**src/rtl/fetch_pkg.sv**
```systemverilog
// Shared types and constants for the fetch controller: FSM states, counter
// phase encodings and the instruction field layout.
package fetch_pkg;

  typedef enum logic [1:0] {
    ST_IDLE     = 2'd0,
    ST_RUN      = 2'd1,
    ST_PAUSED   = 2'd2,
    ST_FINISHED = 2'd3
  } state_t;

  // Counter value at which the instruction is latched, and the one at which the PC advances
  localparam logic [1:0] PHASE_FETCH = 2'd1;
  localparam logic [1:0] PHASE_ADV   = 2'd0;

  localparam int INSTR_W  = 9;
  localparam int OP_MSB   = 8;
  localparam int OP_LSB   = 5;
  localparam int TGT_MSB  = 4;
  localparam int TARGET_W = 8;

endpackage : fetch_pkg

```
**src/rtl/fetch_ctrl_if.sv**
```systemverilog
// Handshake and datapath signals between the fetch controller (master)
// and the program counter / instruction ROM side (slave).
interface fetch_ctrl_if;
  import fetch_pkg::*;

  logic                Start;
  logic                Halt;
  logic [INSTR_W-1:0]  Instr_in;
  logic                Init;
  logic [1:0]          Counter;
  logic [INSTR_W-1:0]  Instr_reg;
  logic                Branch_rel_en;
  logic [TARGET_W-1:0] Target;
  logic                Busy;
  logic                Done;

  modport master (
    input  Start, Halt, Instr_in,
    output Init, Counter, Instr_reg, Branch_rel_en, Target, Busy, Done
  );

  modport slave (
    output Start, Halt, Instr_in,
    input  Init, Counter, Instr_reg, Branch_rel_en, Target, Busy, Done
  );

endinterface : fetch_ctrl_if

```
**src/rtl/fetch_ctrl_phase_counter.sv**
```systemverilog
// Two-bit instruction phase counter: wraps 1->2->3->0->1 while running,
// load-to-fetch-phase has priority over hold.
module phase_counter
  import fetch_pkg::*;
(
  input  logic       clk,
  input  logic       rst_n,
  input  logic       i_hold,
  input  logic       i_load,
  output logic [1:0] o_count
);

  logic [1:0] r_count;

  // NOTE: sequential state is assigned with <= only, so every register samples
  // the pre-edge value of its neighbours regardless of block ordering.
  always_ff @(posedge clk) begin
    if (!rst_n) begin
      r_count <= PHASE_FETCH;
    end else if (i_load) begin
      r_count <= PHASE_FETCH;
    end else if (!i_hold) begin
      r_count <= r_count + 2'd1;
    end
  end

  assign o_count = r_count;

endmodule : phase_counter

```
**src/rtl/fetch_ctrl.sv**
```systemverilog
// Fetch controller: sequences instruction phases for the program counter,
// latches instructions, flags relative branches and counts finished programs.
module fetch_ctrl
  import fetch_pkg::*;
#(
  parameter int         NUM_PROGS = 3,
  parameter logic [3:0] BR_OPCODE = 4'b1111
) (
  input  logic         CLK,
  input  logic         Init_n,
  fetch_ctrl_if.master bus
);

  state_t             r_state;
  logic               r_init;
  logic               r_done;
  logic [1:0]         r_prog_cnt;
  logic [INSTR_W-1:0] r_instr;

  logic [1:0] w_counter;
  logic       w_run;
  logic       w_halt_take;
  logic       w_last_prog;

  assign w_run       = (r_state == ST_RUN);
  assign w_halt_take = w_run && bus.Halt && (w_counter == PHASE_ADV);
  assign w_last_prog = (int'(r_prog_cnt) + 1) >= NUM_PROGS;

  // Frozen outside RUN; entering a stopped state always goes through a load, so it parks at 1
  phase_counter u_phase (
    .clk     (CLK),
    .rst_n   (Init_n),
    .i_hold  (!w_run),
    .i_load  (w_halt_take),
    .o_count (w_counter)
  );

  // NOTE: Instr_reg is a plain datapath register, so it is cleared by reset like
  // the control state; a mid-program reset must not leave a stale branch visible.
  always_ff @(posedge CLK) begin
    if (!Init_n) begin
      r_state    <= ST_IDLE;
      r_init     <= 1'b1;
      r_done     <= 1'b0;
      r_prog_cnt <= 2'd0;
      r_instr    <= '0;
    end else begin
      r_done <= 1'b0;
      if (w_run && (w_counter == PHASE_FETCH)) r_instr <= bus.Instr_in;

      case (r_state)
        ST_IDLE: begin
          if (bus.Start) begin
            r_state <= ST_RUN;
            r_init  <= 1'b0;
          end
        end
        ST_RUN: begin
          // Halt wins over a simultaneous Start; Start is only looked at in IDLE/PAUSED
          if (w_halt_take) begin
            r_done  <= 1'b1;
            r_state <= w_last_prog ? ST_FINISHED : ST_PAUSED;
            if (int'(r_prog_cnt) < NUM_PROGS) r_prog_cnt <= r_prog_cnt + 2'd1;
          end
        end
        ST_PAUSED: begin
          if (bus.Start) r_state <= ST_RUN;
        end
        ST_FINISHED: r_state <= ST_FINISHED;
        default:     r_state <= ST_IDLE;
      endcase
    end
  end

  assign bus.Init          = r_init;
  assign bus.Counter       = w_counter;
  assign bus.Instr_reg     = r_instr;
  assign bus.Branch_rel_en = w_run && (w_counter == PHASE_ADV) &&
                             (r_instr[OP_MSB:OP_LSB] == BR_OPCODE);
  assign bus.Target        = {3'b000, r_instr[TGT_MSB:0]};
  assign bus.Busy          = w_run;
  assign bus.Done          = r_done;

endmodule : fetch_ctrl

```
**src/flat_wrapper.sv**
```systemverilog
// flat-port wrapper written by rule: the top's interface ports become plain ports
module fetch_ctrl_flat import fetch_pkg::*;
#(
  parameter int         NUM_PROGS = 3,
  parameter logic [3:0] BR_OPCODE = 4'b1111
)
  (CLK, Init_n, bus_Start, bus_Halt, bus_Instr_in, bus_Init, bus_Counter, bus_Instr_reg, bus_Branch_rel_en, bus_Target, bus_Busy, bus_Done);
  fetch_ctrl_if bus_i ();
  input  logic CLK;
  input  logic Init_n;
  input wire logic [$bits(bus_i.Start)-1:0] bus_Start;
  input wire logic [$bits(bus_i.Halt)-1:0] bus_Halt;
  input wire logic [$bits(bus_i.Instr_in)-1:0] bus_Instr_in;
  output wire logic [$bits(bus_i.Init)-1:0] bus_Init;
  output wire logic [$bits(bus_i.Counter)-1:0] bus_Counter;
  output wire logic [$bits(bus_i.Instr_reg)-1:0] bus_Instr_reg;
  output wire logic [$bits(bus_i.Branch_rel_en)-1:0] bus_Branch_rel_en;
  output wire logic [$bits(bus_i.Target)-1:0] bus_Target;
  output wire logic [$bits(bus_i.Busy)-1:0] bus_Busy;
  output wire logic [$bits(bus_i.Done)-1:0] bus_Done;
  assign bus_i.Start = bus_Start;
  assign bus_i.Halt = bus_Halt;
  assign bus_i.Instr_in = bus_Instr_in;
  assign bus_Init = bus_i.Init;
  assign bus_Counter = bus_i.Counter;
  assign bus_Instr_reg = bus_i.Instr_reg;
  assign bus_Branch_rel_en = bus_i.Branch_rel_en;
  assign bus_Target = bus_i.Target;
  assign bus_Busy = bus_i.Busy;
  assign bus_Done = bus_i.Done;
  fetch_ctrl #(.NUM_PROGS(NUM_PROGS), .BR_OPCODE(BR_OPCODE)) u_core (.CLK(CLK), .Init_n(Init_n), .bus(bus_i));
endmodule
```
**config.mk**
```make
export PLATFORM = asap7
export DESIGN_NAME = fetch_ctrl_flat
export DESIGN_NICKNAME = d
export VERILOG_FILES = /design/src/rtl/fetch_pkg.sv /design/src/rtl/fetch_ctrl_if.sv /design/src/rtl/fetch_ctrl_phase_counter.sv /design/src/rtl/fetch_ctrl.sv /design/src/flat_wrapper.sv
export SDC_FILE = /design/constraint.sdc
export NUM_CORES = 1
export LEC_CHECK = 0
export BUFFER_PORTS_ARGS = -buffer_cell BUFx2_ASAP7_75t_R
export CELL_PAD_IN_SITES_DETAIL_PLACEMENT = 1
export CELL_PAD_IN_SITES_GLOBAL_PLACEMENT = 1
export CORE_MARGIN = 1
export CORE_UTILIZATION = 36
export CORNER = TC
export DETAILED_ROUTE_END_ITERATION = 6
export GPL_TIMING_DRIVEN = 0
export MAX_ROUTING_LAYER = M5
export PLACE_DENSITY = 0.76
export RECOVER_POWER = 50
export SETUP_SLACK_MARGIN = 10.0
export SLEW_MARGIN = 0
export SYNTH_ARGS = -nofsm -noshare
export SYNTH_HDL_FRONTEND = slang
export SYNTH_SLANG_ARGS = --single-unit
```
**constraint.sdc**
```tcl
# times in ps, capacitances in fF
create_clock -name CLK -period 230 [get_ports CLK]
set_clock_uncertainty 5 [all_clocks]
set_input_delay 11.5 -clock CLK [delete_from_list [all_inputs] [get_ports CLK]]
set_output_delay 11.5 -clock CLK [all_outputs]
set_load 1 [all_outputs]
```
**asap7_excerpts/config.mk**
```make
# Excerpt of asap7/config.mk
# A value set with ?= is a default, which the design's own settings replace.
export DONT_USE_CELLS          = *x1p*_ASAP7* *xp*_ASAP7*
export DONT_USE_CELLS          += SDF* ICG*
export IO_PLACER_H             ?= M4
export IO_PLACER_V             ?= M5
export PLACE_DENSITY ?= 0.60
export MIN_ROUTING_LAYER       ?= M2
export MIN_CLK_ROUTING_LAYER   ?= M4
export MAX_ROUTING_LAYER       ?= M7
```
**asap7_excerpts/tech.lef**
```lef
# Excerpt of asap7/lef/asap7_tech_1x_201209.lef
LAYER M2
  TYPE ROUTING ;
  DIRECTION HORIZONTAL ;
  WIDTH 0.018 ;
  PITCH 0.045 0.036 ;
END M2
LAYER M3
  TYPE ROUTING ;
  DIRECTION VERTICAL ;
  PITCH 0.036 ;
  WIDTH 0.018 ;
END M3
LAYER M4
  TYPE ROUTING ;
  DIRECTION HORIZONTAL ;
  PITCH 0.048 ;
  WIDTH 0.024 ;
END M4
LAYER M5
  TYPE ROUTING ;
  DIRECTION VERTICAL ;
  PITCH 0.048 ;
  WIDTH 0.024 ;
END M5
LAYER M6
  TYPE ROUTING ;
  DIRECTION HORIZONTAL ;
  PITCH 0.064 ;
  WIDTH 0.032 ;
END M6
LAYER M7
  TYPE ROUTING ;
  DIRECTION VERTICAL ;
  PITCH 0.064 ;
  WIDTH 0.032 ;
  TYPE ROUTING ;
  DIRECTION VERTICAL ;
END M7
# Excerpt of asap7/lef/asap7sc7p5t_28_R_1x_220121a.lef
SITE asap7sc7p5t
  CLASS CORE ;
  SIZE 0.054 BY 0.270 ;
END asap7sc7p5t
```
**asap7_excerpts/setRC.tcl**
```tcl
# Excerpt of asap7/setRC.tcl
# Resistance in kohm and capacitance in fF, per um of wire. Final timing uses extracted values instead.
set_layer_rc -layer M2 -resistance 4.62311E-02 -capacitance 1.84542E-01
set_layer_rc -layer M3 -resistance 3.63251E-02 -capacitance 1.53955E-01
set_layer_rc -layer M4 -resistance 2.03083E-02 -capacitance 1.89434E-01
set_layer_rc -layer M5 -resistance 1.93005E-02 -capacitance 1.71593E-01
set_layer_rc -layer M6 -resistance 1.18619E-02 -capacitance 1.76146E-01
set_layer_rc -layer M7 -resistance 1.25311E-02 -capacitance 1.47030E-01
set_wire_rc -signal -resistance 3.23151E-02 -capacitance 1.73323E-01
set_wire_rc -clock -resistance 5.13971E-02 -capacitance 1.44549E-01
```
**asap7_excerpts/cells.lib**
```liberty
/* Parts of the Liberty data used for synthesis and timing (excerpt, values as in the source).
   Cells: for some kinds of gate, the type with the most instances after synthesis of run 1. It also
   covers part of the worst setup path after layout of run 1. Delay tables are given for some arcs
   of that path, cut to the rows and columns near its slews and loads. Further tables are examples,
   with their first few index points only. Units and nominal conditions, the same in each file, are
   given once. Other cells, attributes and tables are omitted. */
/* asap7/lib/NLDM/asap7sc7p5t_INVBUF_RVT_TT_nldm_220122.lib.gz */
library (asap7sc7p5t_INVBUF_RVT_TT_nldm_211120) {
  delay_model : table_lookup;
  capacitive_load_unit (1,ff);
  leakage_power_unit : "1pW";
  time_unit : "1ps";
  voltage_unit : "1V";
  input_threshold_pct_fall : 50;
  input_threshold_pct_rise : 50;
  nom_temperature : 25;
  nom_voltage : 0.7;
  output_threshold_pct_fall : 50;
  output_threshold_pct_rise : 50;
  slew_lower_threshold_pct_fall : 10;
  slew_lower_threshold_pct_rise : 10;
  slew_upper_threshold_pct_fall : 90;
  slew_upper_threshold_pct_rise : 90;
  operating_conditions (PVT_0P7V_25C) {
    process : 1;
    temperature : 25;
    voltage : 0.7;
  }
  lu_table_template (delay_template_7x7_x1) {
    variable_1 : input_net_transition;
    variable_2 : total_output_net_capacitance;
  }
  cell (BUFx2_ASAP7_75t_R) {
    area : 0.0729;
    leakage_power () {
      value : 136.426;
    }
    pin (Y) {
      direction : output;
      function : "A";
      max_capacitance : 92.16;
    }
    pin (A) {
      direction : input;
      capacitance : 0.534279;
    }
  }
  cell (BUFx3_ASAP7_75t_R) {
    area : 0.08748;
    pin (Y) {
      direction : output;
      function : "A";
      max_capacitance : 92.16;
      timing () {
        related_pin : "A";
        timing_sense : positive_unate;
        timing_type : combinational;
        cell_rise (delay_template_7x7_x1) {
          index_1 ("10, 20");
          index_2 ("1.44, 2.88");
          values ( \
            "17.108, 19.5031", \
            "20.3993, 22.7706" \
          );
        }
      }
    }
    pin (A) {
      direction : input;
      capacitance : 0.62959;
    }
  }
  cell (BUFx6f_ASAP7_75t_R) {
    area : 0.1458;
    pin (Y) {
      direction : output;
      function : "A";
      max_capacitance : 184.32;
      timing () {
        related_pin : "A";
        timing_sense : positive_unate;
        timing_type : combinational;
        cell_fall (delay_template_7x7_x1) {
          index_1 ("20, 40");
          index_2 ("2.88, 5.76, 11.52");
          values ( \
            "21.2604, 23.4789, 27.2467", \
            "27.2737, 29.6023, 33.501" \
          );
        }
      }
    }
    pin (A) {
      direction : input;
      capacitance : 1.20287;
    }
  }
  cell (INVx1_ASAP7_75t_R) {
    area : 0.04374;
    leakage_power () {
      value : 51.1588;
    }
    pin (Y) {
      direction : output;
      function : "!A";
      max_capacitance : 46.08;
    }
    pin (A) {
      direction : input;
      capacitance : 0.619928;
    }
  }
}
/* asap7/lib/NLDM/asap7sc7p5t_OA_RVT_TT_nldm_211120.lib.gz */
library (asap7sc7p5t_OA_RVT_TT_nldm_211120) {
  cell (OA211x2_ASAP7_75t_R) {
    area : 0.11664;
    leakage_power () {
      value : 158.446;
    }
    pin (Y) {
      direction : output;
      function : "(A1 * B * C) + (A2 * B * C)";
      max_capacitance : 92.16;
    }
    pin (A1) {
      direction : input;
      capacitance : 0.488092;
    }
    pin (A2) {
      direction : input;
      capacitance : 0.516908;
    }
    pin (B) {
      direction : input;
      capacitance : 0.393812;
    }
    pin (C) {
      direction : input;
      capacitance : 0.404454;
    }
  }
}
/* asap7/lib/NLDM/asap7sc7p5t_SEQ_RVT_TT_nldm_220123.lib */
library (asap7sc7p5t_SEQ_RVT_TT_nldm_220123) {
  lu_table_template (delay_template_7x7) {
    variable_1 : input_net_transition;
    variable_2 : total_output_net_capacitance;
  }
  power_lut_template (passive_power_template_7x1) {
    variable_1 : input_transition_time;
  }
  cell (DFFHQNx1_ASAP7_75t_R) {
    area : 0.2916;
    leakage_power () {
      value : 229.737;
    }
    pin (QN) {
      direction : output;
      function : "IQN";
      max_capacitance : 46.08;
      timing () {
        related_pin : "CLK";
        timing_sense : non_unate;
        timing_type : rising_edge;
        cell_fall (delay_template_7x7) {
          index_1 ("20, 40, 80");
          index_2 ("1.44, 2.88");
          values ( \
            "55.6394, 63.9543", \
            "61.2689, 69.5821", \
            "69.0054, 77.3232" \
          );
        }
      }
    }
    pin (CLK) {
      direction : input;
      capacitance : 0.474736;
      internal_power () {
        when : "(!D * !QN)";
        fall_power (passive_power_template_7x1) {
          index_1 ("5, 10");
          values ( \
            "0.573837, 0.570405" \
          );
        }
      }
    }
    pin (D) {
      direction : input;
      capacitance : 0.558822;
    }
    ff (IQN,IQNN) {
      clocked_on : "CLK";
      next_state : "!D";
    }
  }
}
/* asap7/lib/NLDM/asap7sc7p5t_SIMPLE_RVT_TT_nldm_211120.lib.gz */
library (asap7sc7p5t_SIMPLE_RVT_TT_nldm_211120) {
  lu_table_template (delay_template_7x7_x1) {
    variable_1 : input_net_transition;
    variable_2 : total_output_net_capacitance;
  }
  cell (NOR2x1_ASAP7_75t_R) {
    area : 0.08748;
    pin (Y) {
      direction : output;
      function : "(!A * !B)";
      max_capacitance : 46.08;
      timing () {
        related_pin : "A";
        timing_sense : negative_unate;
        timing_type : combinational;
        cell_rise (delay_template_7x7_x1) {
          index_1 ("20, 40");
          index_2 ("0.72, 1.44, 2.88");
          values ( \
            "13.4771, 16.6966, 22.4117", \
            "16.7342, 20.6124, 27.3509" \
          );
        }
      }
    }
    pin (A) {
      direction : input;
      capacitance : 1.00136;
    }
    pin (B) {
      direction : input;
      capacitance : 1.01718;
    }
  }
  cell (OR4x1_ASAP7_75t_R) {
    area : 0.10206;
    pin (Y) {
      direction : output;
      function : "(A) + (B) + (C) + (D)";
      max_capacitance : 46.08;
      timing () {
        related_pin : "A";
        timing_sense : positive_unate;
        timing_type : combinational;
        cell_fall (delay_template_7x7_x1) {
          index_1 ("5, 10, 20, 40");
          index_2 ("1.44, 2.88, 5.76");
          values ( \
            "35.8419, 42.4204, 53.4668", \
            "36.6141, 43.2247, 54.2586", \
            "38.9533, 45.5377, 56.5837", \
            "44.657, 51.1899, 62.2446" \
          );
        }
      }
    }
    pin (A) {
      direction : input;
      capacitance : 0.596175;
    }
    pin (B) {
      direction : input;
      capacitance : 0.551855;
    }
    pin (C) {
      direction : input;
      capacitance : 0.547777;
    }
    pin (D) {
      direction : input;
      capacitance : 0.567232;
    }
  }
  cell (OR5x1_ASAP7_75t_R) {
    area : 0.11664;
    leakage_power () {
      value : 76.8221;
    }
    pin (Y) {
      direction : output;
      function : "(A) + (B) + (C) + (D) + (E)";
      max_capacitance : 46.08;
    }
    pin (A) {
      direction : input;
      capacitance : 0.516661;
    }
    pin (B) {
      direction : input;
      capacitance : 0.469667;
    }
    pin (C) {
      direction : input;
      capacitance : 0.468006;
    }
    pin (D) {
      direction : input;
      capacitance : 0.468636;
    }
    pin (E) {
      direction : input;
      capacitance : 0.505944;
    }
  }
}
```
**Cells and area after synthesis of run 1, for the excerpt's cell types**

Cells by type:

| cell type | count | total area (sq um) |
|---|---|---|
| DFFHQNx1 | 17 | 4.957 |
| INVx1 | 16 | 0.700 |
| BUFx2 | 11 | 0.802 |
| OA211x2 | 9 | 1.050 |
| OR5x1 | 9 | 1.050 |
| OR4x1 | 2 | 0.204 |
| BUFx6f | 1 | 0.146 |
| BUFx3 | 1 | 0.087 |
| NOR2x1 | 1 | 0.087 |
| types not in the excerpt (16) | 24 | 2.537 |
| total | 91 | 11.620 |

**Worst setup path after layout of run 1, arc by arc**

Loads are pin plus wire capacitance. Wire resistance can move a delay away from a plain table lookup.

- Path kind: register to output
- Launch clock arrival: 44.4 ps

Arc by arc:

| cell type | timing arc | edge in and out | input wire delay (ps) | slew at the input (ps) | fanout | output load (fF) | cell delay (ps) |
|---|---|---|---|---|---|---|---|
| DFFHQNx1 | CLK to QN | rise to fall | 0.0 | 29.4 | 2 | 2.06 | 61.8 |
| BUFx6f | A to Y | fall to fall | 0.1 | 29.9 | 10 | 7.49 | 27.4 |
| OR4x1 | A to Y | fall to fall | 0.3 | 14.3 | 2 | 1.97 | 40.0 |
| NOR2x1 | A to Y | fall to rise | 0.2 | 23.4 | 1 | 0.68 | 13.8 |
| BUFx3 | A to Y | rise to rise | 0.0 | 12.8 | 1 | 1.14 | 17.5 |

- Arrival: 205.6 ps
- Required time: 213.5 ps
- Slack: 7.9 ps

==> results.py, run 1 <==
metrics = {
    "setup_path": {
        "max_stage_delay_ps": 62,
        "path_class": "reg -> out",
        "cpLargestDelayFamily": "flip-flops",
        "crit_path_top_delay_cell": "DFFHQNx1",
        "cp-end-kind": "primary output",
        "cp-start-kind": "register",
        "cp.required_ps": 214,
        "critPathMaxFanout": 10,
        "crit_arrival_ps": 206,
        "path_buf_inv": 2,
        "worstPathCellList": "BUFx6f, OR4x1, NOR2x1, BUFx3",
    },
    "worst_hold_path": {
        "hold_path_class": "in -> reg",
    },
    "yosys": {
        "yosys.area.top_type": "DFFHQNx1",
        "synth.top_cells.by_area": "DFFHQNx1 43%, OA211x2 9.0%, OR5x1 9.0%, BUFx2 6.9%, INVx1 6.0%",
        "yosys_register_bits": 17,
        "async_flop_share_pct": 0,
        "synth.top_cell.area_share_pct": 42.7,
        "ys_seq_area_share_pct": 42.7,
        "syn_inst": 91,
        "ys_dominant_reg_cell": "DFFHQNx1",
        "synth_area_um2": 11.6,
        "yosys_warnings": 1,
        "syn_area_per_cell_um2": 0.128,
        "synth_cell_types": 25,
    },
    "placed_design": {
        "port_buffers": 32,
        "dp_hpwl_um": 204,
        "place_ws_ps": 15.5,
        "gp_congestion": 0.518,
    },
    "floorplanning": {
        "rows": 20,
        "die_area_um2": 59.0,
        "ioPinCount": 36,
        "initial_core_util_pct": 38.3,
        "fp.coreArea_um2": 30.3,
        "die_h_um": 7.68,
        "die_w_um": 7.68,
    },
    "power_and_ir_drop": {
        "power_density_nw_per_um2": 12100,
        "p_leak_nw": 14.8,
        "ir_worst_vdd_uv": 4650,
    },
    "clock_tree": {
        "h-tree-depth": 1,
        "cts-buffers-inserted": 3,
        "clockBufferDepth": 2,
        "root_buffer": "BUFx2",
        "tritoncts": "built",
        "clk_pin_slew_ps": 29,
        "insertion_delay_ps": 44,
        "cts_sinks": 17,
    },
    "sta": {
        "hold_viol_final": 0,
        "fin_crit_sh_pct": 96.5,
        "fmax_mhz": 4500,
        "tightest_slew_ps": 46.0,
        "timing.final.max_slew_violations": 0,
        "setup_viol": 0,
        "setup_slack_ps": 7.94,
        "slew_headroom_pct": 85.6,
        "rsz0062_at_grt": "true",
        "fin_crit_ps": 222,
    },
    "layout": {
        "areaGrowthSynthToFinish_pct": 40.0,
        "utilization_pct": 53.7,
        "layout-drive-gt1-share_pct": 58.7,
        "diodes": 0,
        "largest_register_ffs": 9,
        "final_nets": 152,
    },
    "route": {
        "vias_per_cell": 5.34,
        "drt_iter0_drc": 4,
        "dr.pass1.iters": 2,
        "drt-wirelength-per-cell_um": 1.48,
        "ant_nets": 0,
        "vias": 951,
        "wirelength_um": 264,
        "drc": 0,
    },
    "run": {
        "cap_viol_max_count": 0,
    },
    "global_route": {
        "grt_usage_pct": 7.21,
        "grt_pass1_vias": 943,
        "grt_pass1_wl_um": 409,
        "overflow": 0,
        "grt_max_degree": 13,
    },
    "outcome": {
        "status": "finished clean",
    },
}
[metal layers]
layer / global-route usage, % / up-vias / wire length (µm)
M6: - / 0 / 0
M4: 2.61 / 14 / 24
M7: - / - / 0
M2: 11.7 / 488 / 112
M1: - / 401 / -
M3: 10.7 / 48 / 116
M5: 2.16 / 0 / 10
[cells in the mapped netlist, types with 2 or more instances]
cell type / n
DFFHQNx1: 17
OR4x1: 2
INVx2: 2
AOI21x1: 2
AND2x2: 3
AO21x1: 2
BUFx2: 11
OR3x1: 2
OA21x2: 2
OAI21x1: 2
INVx1: 16
OA211x2: 9
OR5x1: 9
[through the flow]
step | power (mW) | TNS [ps] | hold WS, ps | instances | area (µm²)
global route | 0.203 | 0 | 5.66 | 178 | 16.3
CTS | 0.198 | -5.42 | 4.60 | 175 | 16.0
finish | 0.198 | 0 | 4.93 | 178 | 16.3
floorplan | 0.135 | 0 | 13.6 | 93 | 11.7
detailed placement | 0.153 | 0 | 36.7 | 165 | 15.2
global placement | 0.152 | 0 | 36.6 | 165 | 15.2
[layout by cell type (no fill, tap or decap), drive strengths merged]
master,n
DFFHQN,17
AND3,1
NOR2,1
AND4,1
OR5,9
AND5,1
AND2,3
TIELO,3
OAI21,2
INV,19
AO21,2
OA31,1
OR3,2
AO22,1
OA211,9
OR4,2
OA221,1
BUF,59
AOI21,2
OA21,2
[final timing paths]
| path | start | endpoint | slack (ps) | depth (start not counted) |
|---|---|---|---|---|
| worst max-delay path | u_core.r_state[0] | bus_Branch_rel_en | 8 | 4 |
| worst min-delay path | bus_Start | u_core.r_state[1] | 5 | 4 |
| worst max register to register | u_core.r_state[0] | u_core.bus.Instr_reg[0] | 19 | 5 |
| worst min register to register | u_core.bus.Init | u_core.bus.Init | 47 | 1 |
[worst reg2reg max path, delay by kind of cell, from the launching register on]
kind / cells / stage delay, ps
AOI/OAI and AO/OA: 1 / 30
and+or+nand+nor: 1 / 34
DFF: 1 / 62
buffers and inverters: 3 / 69
[cell families (layout without fill, tap and decap cells)]
logic type	after synthesis	count (layout)	synth area share [%]
and+or+nand+nor	20	20	18.1
other	1	3	0.376
DFF	17	17	42.7
AOI/OAI and AO/OA	20	20	21.3
buffers and inverters	33	78	17.6
[area by class of cell]
type	instances	area, µm²
buffer	12	0.962
clock buffer	4	0.292
fill	240	14.1
inverter	19	0.919
multi-input combinational	40	4.58
sequential	17	4.97
tap	40	1.17
tie	3	0.131
timing repair buffer	43	3.25
[timing repair]
| action | 4_1_cts | 5_1_grt |
|---|---|---|
| pin swaps | 2 | 2 |
| endpoints found under the setup margin | 1 | 6 |
| hold buffers | 3 | 0 |
| gates resized for setup | 3 | 4 |
| setup buffers | 4 | 4 |
| endpoints found under the hold margin | 4 | 0 |
| gates cloned | 0 | 0 |
[report_power, final]
| part | internal (mW) | switching, mW | total [mW] |
|---|---|---|---|
| clock network | 0.0178 | 0.0271 | 0.0449 |
| logic | 0.0293 | 0.0228 | 0.0522 |
| registers | 0.0966 | 0.00384 | 0.100 |
Note: power is estimated with default switching activity, not from simulation.
==> run 2, diff against run 1 <==
- BUFFER_PORTS_ARGS: -buffer_cell BUFx2_ASAP7_75t_R -> default
- CELL_PAD_IN_SITES_GLOBAL_PLACEMENT: 1 -> 2
- DONT_BUFFER_PORTS: default -> 1
- PLACE_DENSITY: 0.76 -> 0.75
==> results.py, run 2 (synthesis gave the netlist of run 1 again) <==
metrics = {
    "power_and_ir_drop": {
        "clkPwrFrac_pct": 29.4,
        "ir_worst_vdd_uv": 6290,
        "p_sw_mw": 0.0531,
        "p_int_mw": 0.151,
        "p_seq_share_pct": 49.1,
        "p_comb_share_pct": 21.5,
        "sw_frac_of_total_pct": 26.0,
        "power_density_nw_per_um2": 13700,
        "p_leak_nw": 12.6,
    },
    "setup_path": {
        "critPathMaxFanout": 6,
        "crit_path_top_delay_cell": "DFFHQNx1",
        "reg2reg_to": "u_core.bus.Instr_reg[5]",
        "regToRegSetupSlack_ps": 18,
        "crit_arrival_ps": 206,
        "max_stage_delay_ps": 67,
        "cp-end-kind": "primary output",
        "path_class": "reg -> out",
        "worstPathCellList": "INVx2, BUFx6f, OR4x1, NOR2x1",
        "r2r-start": "u_core.r_state[1]",
        "r2r_cells": 4,
        "cp.required_ps": 214,
        "cp-start-kind": "register",
    },
    "layout": {
        "areaGrowthSynthToFinish_pct": 27.9,
        "layout-drive-gt1-share_pct": 50.8,
        "largest_register_ffs": 9,
        "final_nets": 132,
        "layout_common_cells": "32 x BUFx2, 16 x INVx1, 16 x DFFHQNx1, 9 x OR5x1, 9 x OA211x2",
        "diodes": 0,
        "layout_commonest_cell": "BUFx2",
        "fin_cells": 158,
        "utilization_pct": 49.0,
    },
    "floorplanning": {
        "fp.coreArea_um2": 30.3,
        "die_w_um": 7.68,
        "ioPinCount": 36,
        "die_h_um": 7.68,
        "die_area_um2": 59.0,
        "rows": 20,
        "initial_core_util_pct": 38.3,
    },
    "route": {
        "wirelength_um": 257,
        "dr.pass1.iters": 2,
        "vias_per_cell": 5.60,
        "drt-wirelength-per-cell_um": 1.63,
        "vias": 885,
        "drt_iter0_drc": 4,
        "drc": 0,
        "ant_nets": 0,
    },
    "clock_tree": {
        "insertion_delay_ps": 45,
        "h-tree-depth": 1,
        "cts-buffers-inserted": 3,
        "clk_pin_slew_ps": 32,
        "cts_sinks": 17,
        "clockBufferDepth": 2,
        "tritoncts": "built",
        "root_buffer": "BUFx2",
    },
    "worst_hold_path": {
        "hold_end": "u_core.bus.Instr_reg[0]",
        "holdPathStages": 2,
        "min_from": "Init_n",
        "hold_path_class": "in -> reg",
    },
    "placed_design": {
        "gp_congestion": 0.515,
        "port_buffers": 0,
        "place_inst": 133,
        "dp_hpwl_um": 186,
    },
    "sta": {
        "rsz0062_at_grt": "true",
        "setup_viol": 0,
        "tightest_slew_ps": 46.3,
        "hold_viol_final": 0,
        "timing.final.max_slew_violations": 0,
        "fmax_mhz": 4500,
        "fin_crit_ps": 222,
        "fin_crit_sh_pct": 96.6,
        "slew_headroom_pct": 85.5,
        "hold_ws_ps": 5.89,
    },
    "outcome": {
        "status": "finished clean",
    },
    "run": {
        "cap_viol_max_count": 0,
    },
    "global_route": {
        "grt_pass1_wl_um": 429,
        "grt_max_degree": 13,
        "grt_usage_pct": 7.56,
        "overflow": 0,
        "grt_pass1_vias": 954,
    },
}
[run 2: cell types whose count changed in the layout (fill, tap and decap cells not counted)]
cell,delta
BUFx10,+1
INVx4,-1
BUFx2,-17
INVx2,-1
INVx3,+1
INVx1,+1
BUFx3,-4
[run 2: critical path, delay by kind of cell (launching register included)]
| kind | cells | cell delay (ps) |
|---|---|---|
| flip-flops | 1 | 67 |
| AND/OR/NAND/NOR | 2 | 58 |
| buffers and inverters | 2 | 35 |
[run 2: worst max path at each step]
stage,start,to,slack (ps)
2_1_floorplan,u_core.r_state[0],u_core.bus.Instr_reg[2],28
3_3_place_gp,u_core.r_state[0],u_core.bus.Instr_reg[5],11
4_1_cts,u_core.u_phase.o_count[1],bus_Branch_rel_en,6
5_1_grt,u_core.u_phase.o_count[1],bus_Branch_rel_en,-1
3_5_place_dp,u_core.r_state[0],u_core.bus.Instr_reg[5],11
6_report,u_core.u_phase.o_count[1],bus_Branch_rel_en,8
[run 2: power by group through the flow]
stage | Sequential [mW] | Combinational [mW] | Clock, mW
floorplan | 0.104 | 0.0315 | 0
global placement | 0.105 | 0.0347 | 0
detailed placement | 0.105 | 0.0348 | 0
CTS | 0.100 | 0.0442 | 0.0614
global route | 0.101 | 0.0468 | 0.0640
finish | 0.100 | 0.0439 | 0.0600
[run 2: what timing repair did]
item | in CTS | in global routing
resized for setup | 2 | 1
hold buffers | 16 | 0
setup buffers | 5 | 0
gates cloned | 1 | 0
hold endpoints to repair | 17 | 0
pin swaps | 2 | 2
setup endpoints to repair | 7 | 7
[run 2: metrics by stage]
step | total power [mW] | worst slack [ps] | TNS, ps | area, µm²
after floorplan | 0.135 | 28.0 | 0 | 11.7
after global placement | 0.139 | 10.9 | 0 | 12.9
after detailed placement | 0.139 | 10.6 | 0 | 12.9
after CTS | 0.206 | 6.13 | 0 | 14.9
after global routing | 0.211 | -1.03 | -1.03 | 14.9
final | 0.204 | 7.87 | 0 | 14.9
[run 2: per-layer routing]
layer / routed length [µm] / global-route usage, % / up-vias
M1: - / - / 361
M2: 107 / 12.8 / 453
M3: 108 / 10.3 / 49
M4: 23 / 2.61 / 22
M5: 18 / 3.03 / 0
M6: 0 / - / 0
M7: 0 / - / -
[run 2: area by class of cell]
class	count	area [µm²]
multi-input combinational	40	4.58
tie	3	0.131
tap	40	1.17
timing repair buffer	22	1.66
inverter	19	0.889
sequential	17	4.97
fill	218	15.5
buffer	13	1.04
clock buffer	4	0.423
==> run 3, diff against run 2 <==
- CORE_UTILIZATION: 36 -> 29
- PLACE_DENSITY: 0.75 -> 0.62
==> results.py, run 3 (synthesis gave the netlist of run 1 again) <==
metrics = {
    "route": {
        "dr.pass1.iters": 2,
        "ant_nets": 0,
        "drt-wirelength-per-cell_um": 1.70,
        "wl_m4_um": 25,
        "vias": 905,
        "vias_per_cell": 5.42,
        "highest_layer": "M5",
        "drt_iter0_drc": 11,
        "routed-wl-m3_um": 127,
        "wl_m2_um": 112,
        "drc": 0,
        "wirelength_um": 284,
    },
    "power_and_ir_drop": {
        "ir_worst_vdd_uv": 2990,
        "p_leak_nw": 13.0,
        "power_density_nw_per_um2": 12700,
        "p_sw_mw": 0.0546,
        "sw_frac_of_total_pct": 28.2,
        "p_int_mw": 0.139,
        "power_mw": 0.194,
        "p_seq_share_pct": 51.7,
        "clkPwrFrac_pct": 24.2,
        "p_comb_share_pct": 24.1,
    },
    "layout": {
        "diodes": 0,
        "layout-drive-gt1-share_pct": 52.1,
        "utilization_pct": 39.2,
        "fillers": 273,
        "multiInputGateArea_um2": 4.58,
        "regArea_um2": 4.97,
        "layout_common_cells": "31 x BUFx2, 16 x INVx1, 16 x DFFHQNx1",
        "areaGrowthSynthToFinish_pct": 31.2,
        "largest_register_ffs": 9,
        "final_nets": 135,
        "layout_commonest_cell": "BUFx2",
    },
    "global_route": {
        "grt_usage_pct": 6.85,
        "grt_max_degree": 13,
        "grt_pass1_wl_um": 439,
        "overflow": 0,
        "grt_pass1_vias": 941,
    },
    "placed_design": {
        "gp_congestion": 0.509,
        "place_ws_ps": 13.0,
        "port_buffers": 0,
        "dp_hpwl_um": 199,
    },
    "clock_tree": {
        "root_buffer": "BUFx2",
        "cts_sinks": 17,
        "insertion_delay_ps": 45,
        "h-tree-depth": 1,
        "tritoncts": "built",
        "clockBufferDepth": 2,
        "clk_pin_slew_ps": 31,
        "cts-buffers-inserted": 3,
    },
    "setup_path": {
        "cp.required_ps": 214,
        "r2r-start": "u_core.r_state[0]",
        "crit_path_top_delay_cell": "DFFHQNx1",
        "max_stage_delay_ps": 63,
        "critPathMaxFanout": 6,
        "cp-end-kind": "primary output",
        "crit_arrival_ps": 200,
        "reg2reg_to": "u_core.bus.Instr_reg[2]",
        "path_class": "reg -> out",
        "cp-start-kind": "register",
        "critPathLaunch": "u_core.u_phase.o_count[1]",
        "regToRegSetupSlack_ps": 16,
        "worstPathCellList": "INVx2, BUFx6f, OR4x1, NOR2x1",
        "r2r_cells": 5,
    },
    "worst_hold_path": {
        "min_from": "bus_Start",
        "holdPathStages": 4,
        "hold_end": "u_core.r_state[1]",
        "hold_path_class": "in -> reg",
    },
    "sta": {
        "slew_headroom_pct": 85.7,
        "setup_viol": 0,
        "fmax_mhz": 4610,
        "hold_ws_ps": 5.89,
        "timing.final.max_slew_violations": 0,
        "fin_crit_ps": 217,
        "tightest_slew_ps": 45.6,
        "rsz0062_at_grt": "true",
        "setup_slack_ps": 13.3,
        "hold_viol_final": 0,
        "tns_ps": 0,
        "fin_crit_sh_pct": 94.2,
    },
    "floorplanning": {
        "ioPinCount": 36,
        "initial_core_util_pct": 29.9,
        "fp.coreArea_um2": 38.9,
        "die_h_um": 8.33,
        "die_w_um": 8.33,
        "rows": 23,
        "die_area_um2": 69.4,
    },
    "outcome": {
        "status": "finished clean",
    },
    "run": {
        "cap_viol_max_count": 0,
    },
}
## run 3: cell types whose count changed in the layout (fill, tap and decap cells not counted)
| cell | change |
|---|---|
| BUFx10 | -1 |
| BUFx3 | +4 |
| BUFx2 | -1 |
| BUFx6f | +1 |
## run 3: how the worst max path moves through the flow
stage,end,slack [ps]
CTS,bus_Branch_rel_en,9
global route,bus_Branch_rel_en,5
global placement,u_core.bus.Instr_reg[7],13
detailed placement,u_core.bus.Instr_reg[6],13
finish,bus_Branch_rel_en,13
floorplan,u_core.bus.Instr_reg[2],28
## run 3: cell type report
| class | count | share of cell area (%) |
|---|---|---|
| sequential | 17 | 32.6 |
| multi-input combinational | 40 | 30.0 |
| timing repair buffer | 25 | 12.7 |
| tap | 46 | 8.80 |
| buffer | 13 | 7.27 |
| inverter | 19 | 5.83 |
| clock buffer | 4 | 1.91 |
| tie | 3 | 0.860 |
## run 3: power by group through the flow
stage,logic [mW],registers (mW),clock network (mW)
after CTS,0.0444,0.100,0.0478
after detailed placement,0.0350,0.105,0
after floorplan,0.0315,0.104,0
after global routing,0.0497,0.101,0.0501
after global placement,0.0350,0.105,0
final,0.0468,0.100,0.0468
## run 3: metal layers
metal	GRT usage (%)	vias up
M6	-	0
M7	-	-
M5	2.35	0
M2	10.5	470
M4	2.48	21
M1	-	367
M3	10.5	47
## run 3: through the flow
stage | area, µm² | cells
2_1_floorplan | 11.7 | 93
3_3_place_gp | 13.0 | 139
3_5_place_dp | 13.0 | 139
4_1_cts | 14.9 | 163
5_1_grt | 15.3 | 167
6_report | 15.3 | 167
## run 3: critical path, delay by kind of cell, from the launching register on
family / cells / cell delay (ps)
simple gates: 2 / 56
flops: 1 / 63
buf+inv: 2 / 36
## run 3: timing repair
action	4_1_cts	5_1_grt
hold buffers	16	0
setup buffers	5	3
endpoints found under the setup margin	1	1
resized for setup	4	1
pin swaps	2	2
gates cloned	0	1
endpoints found under the hold margin	17	0
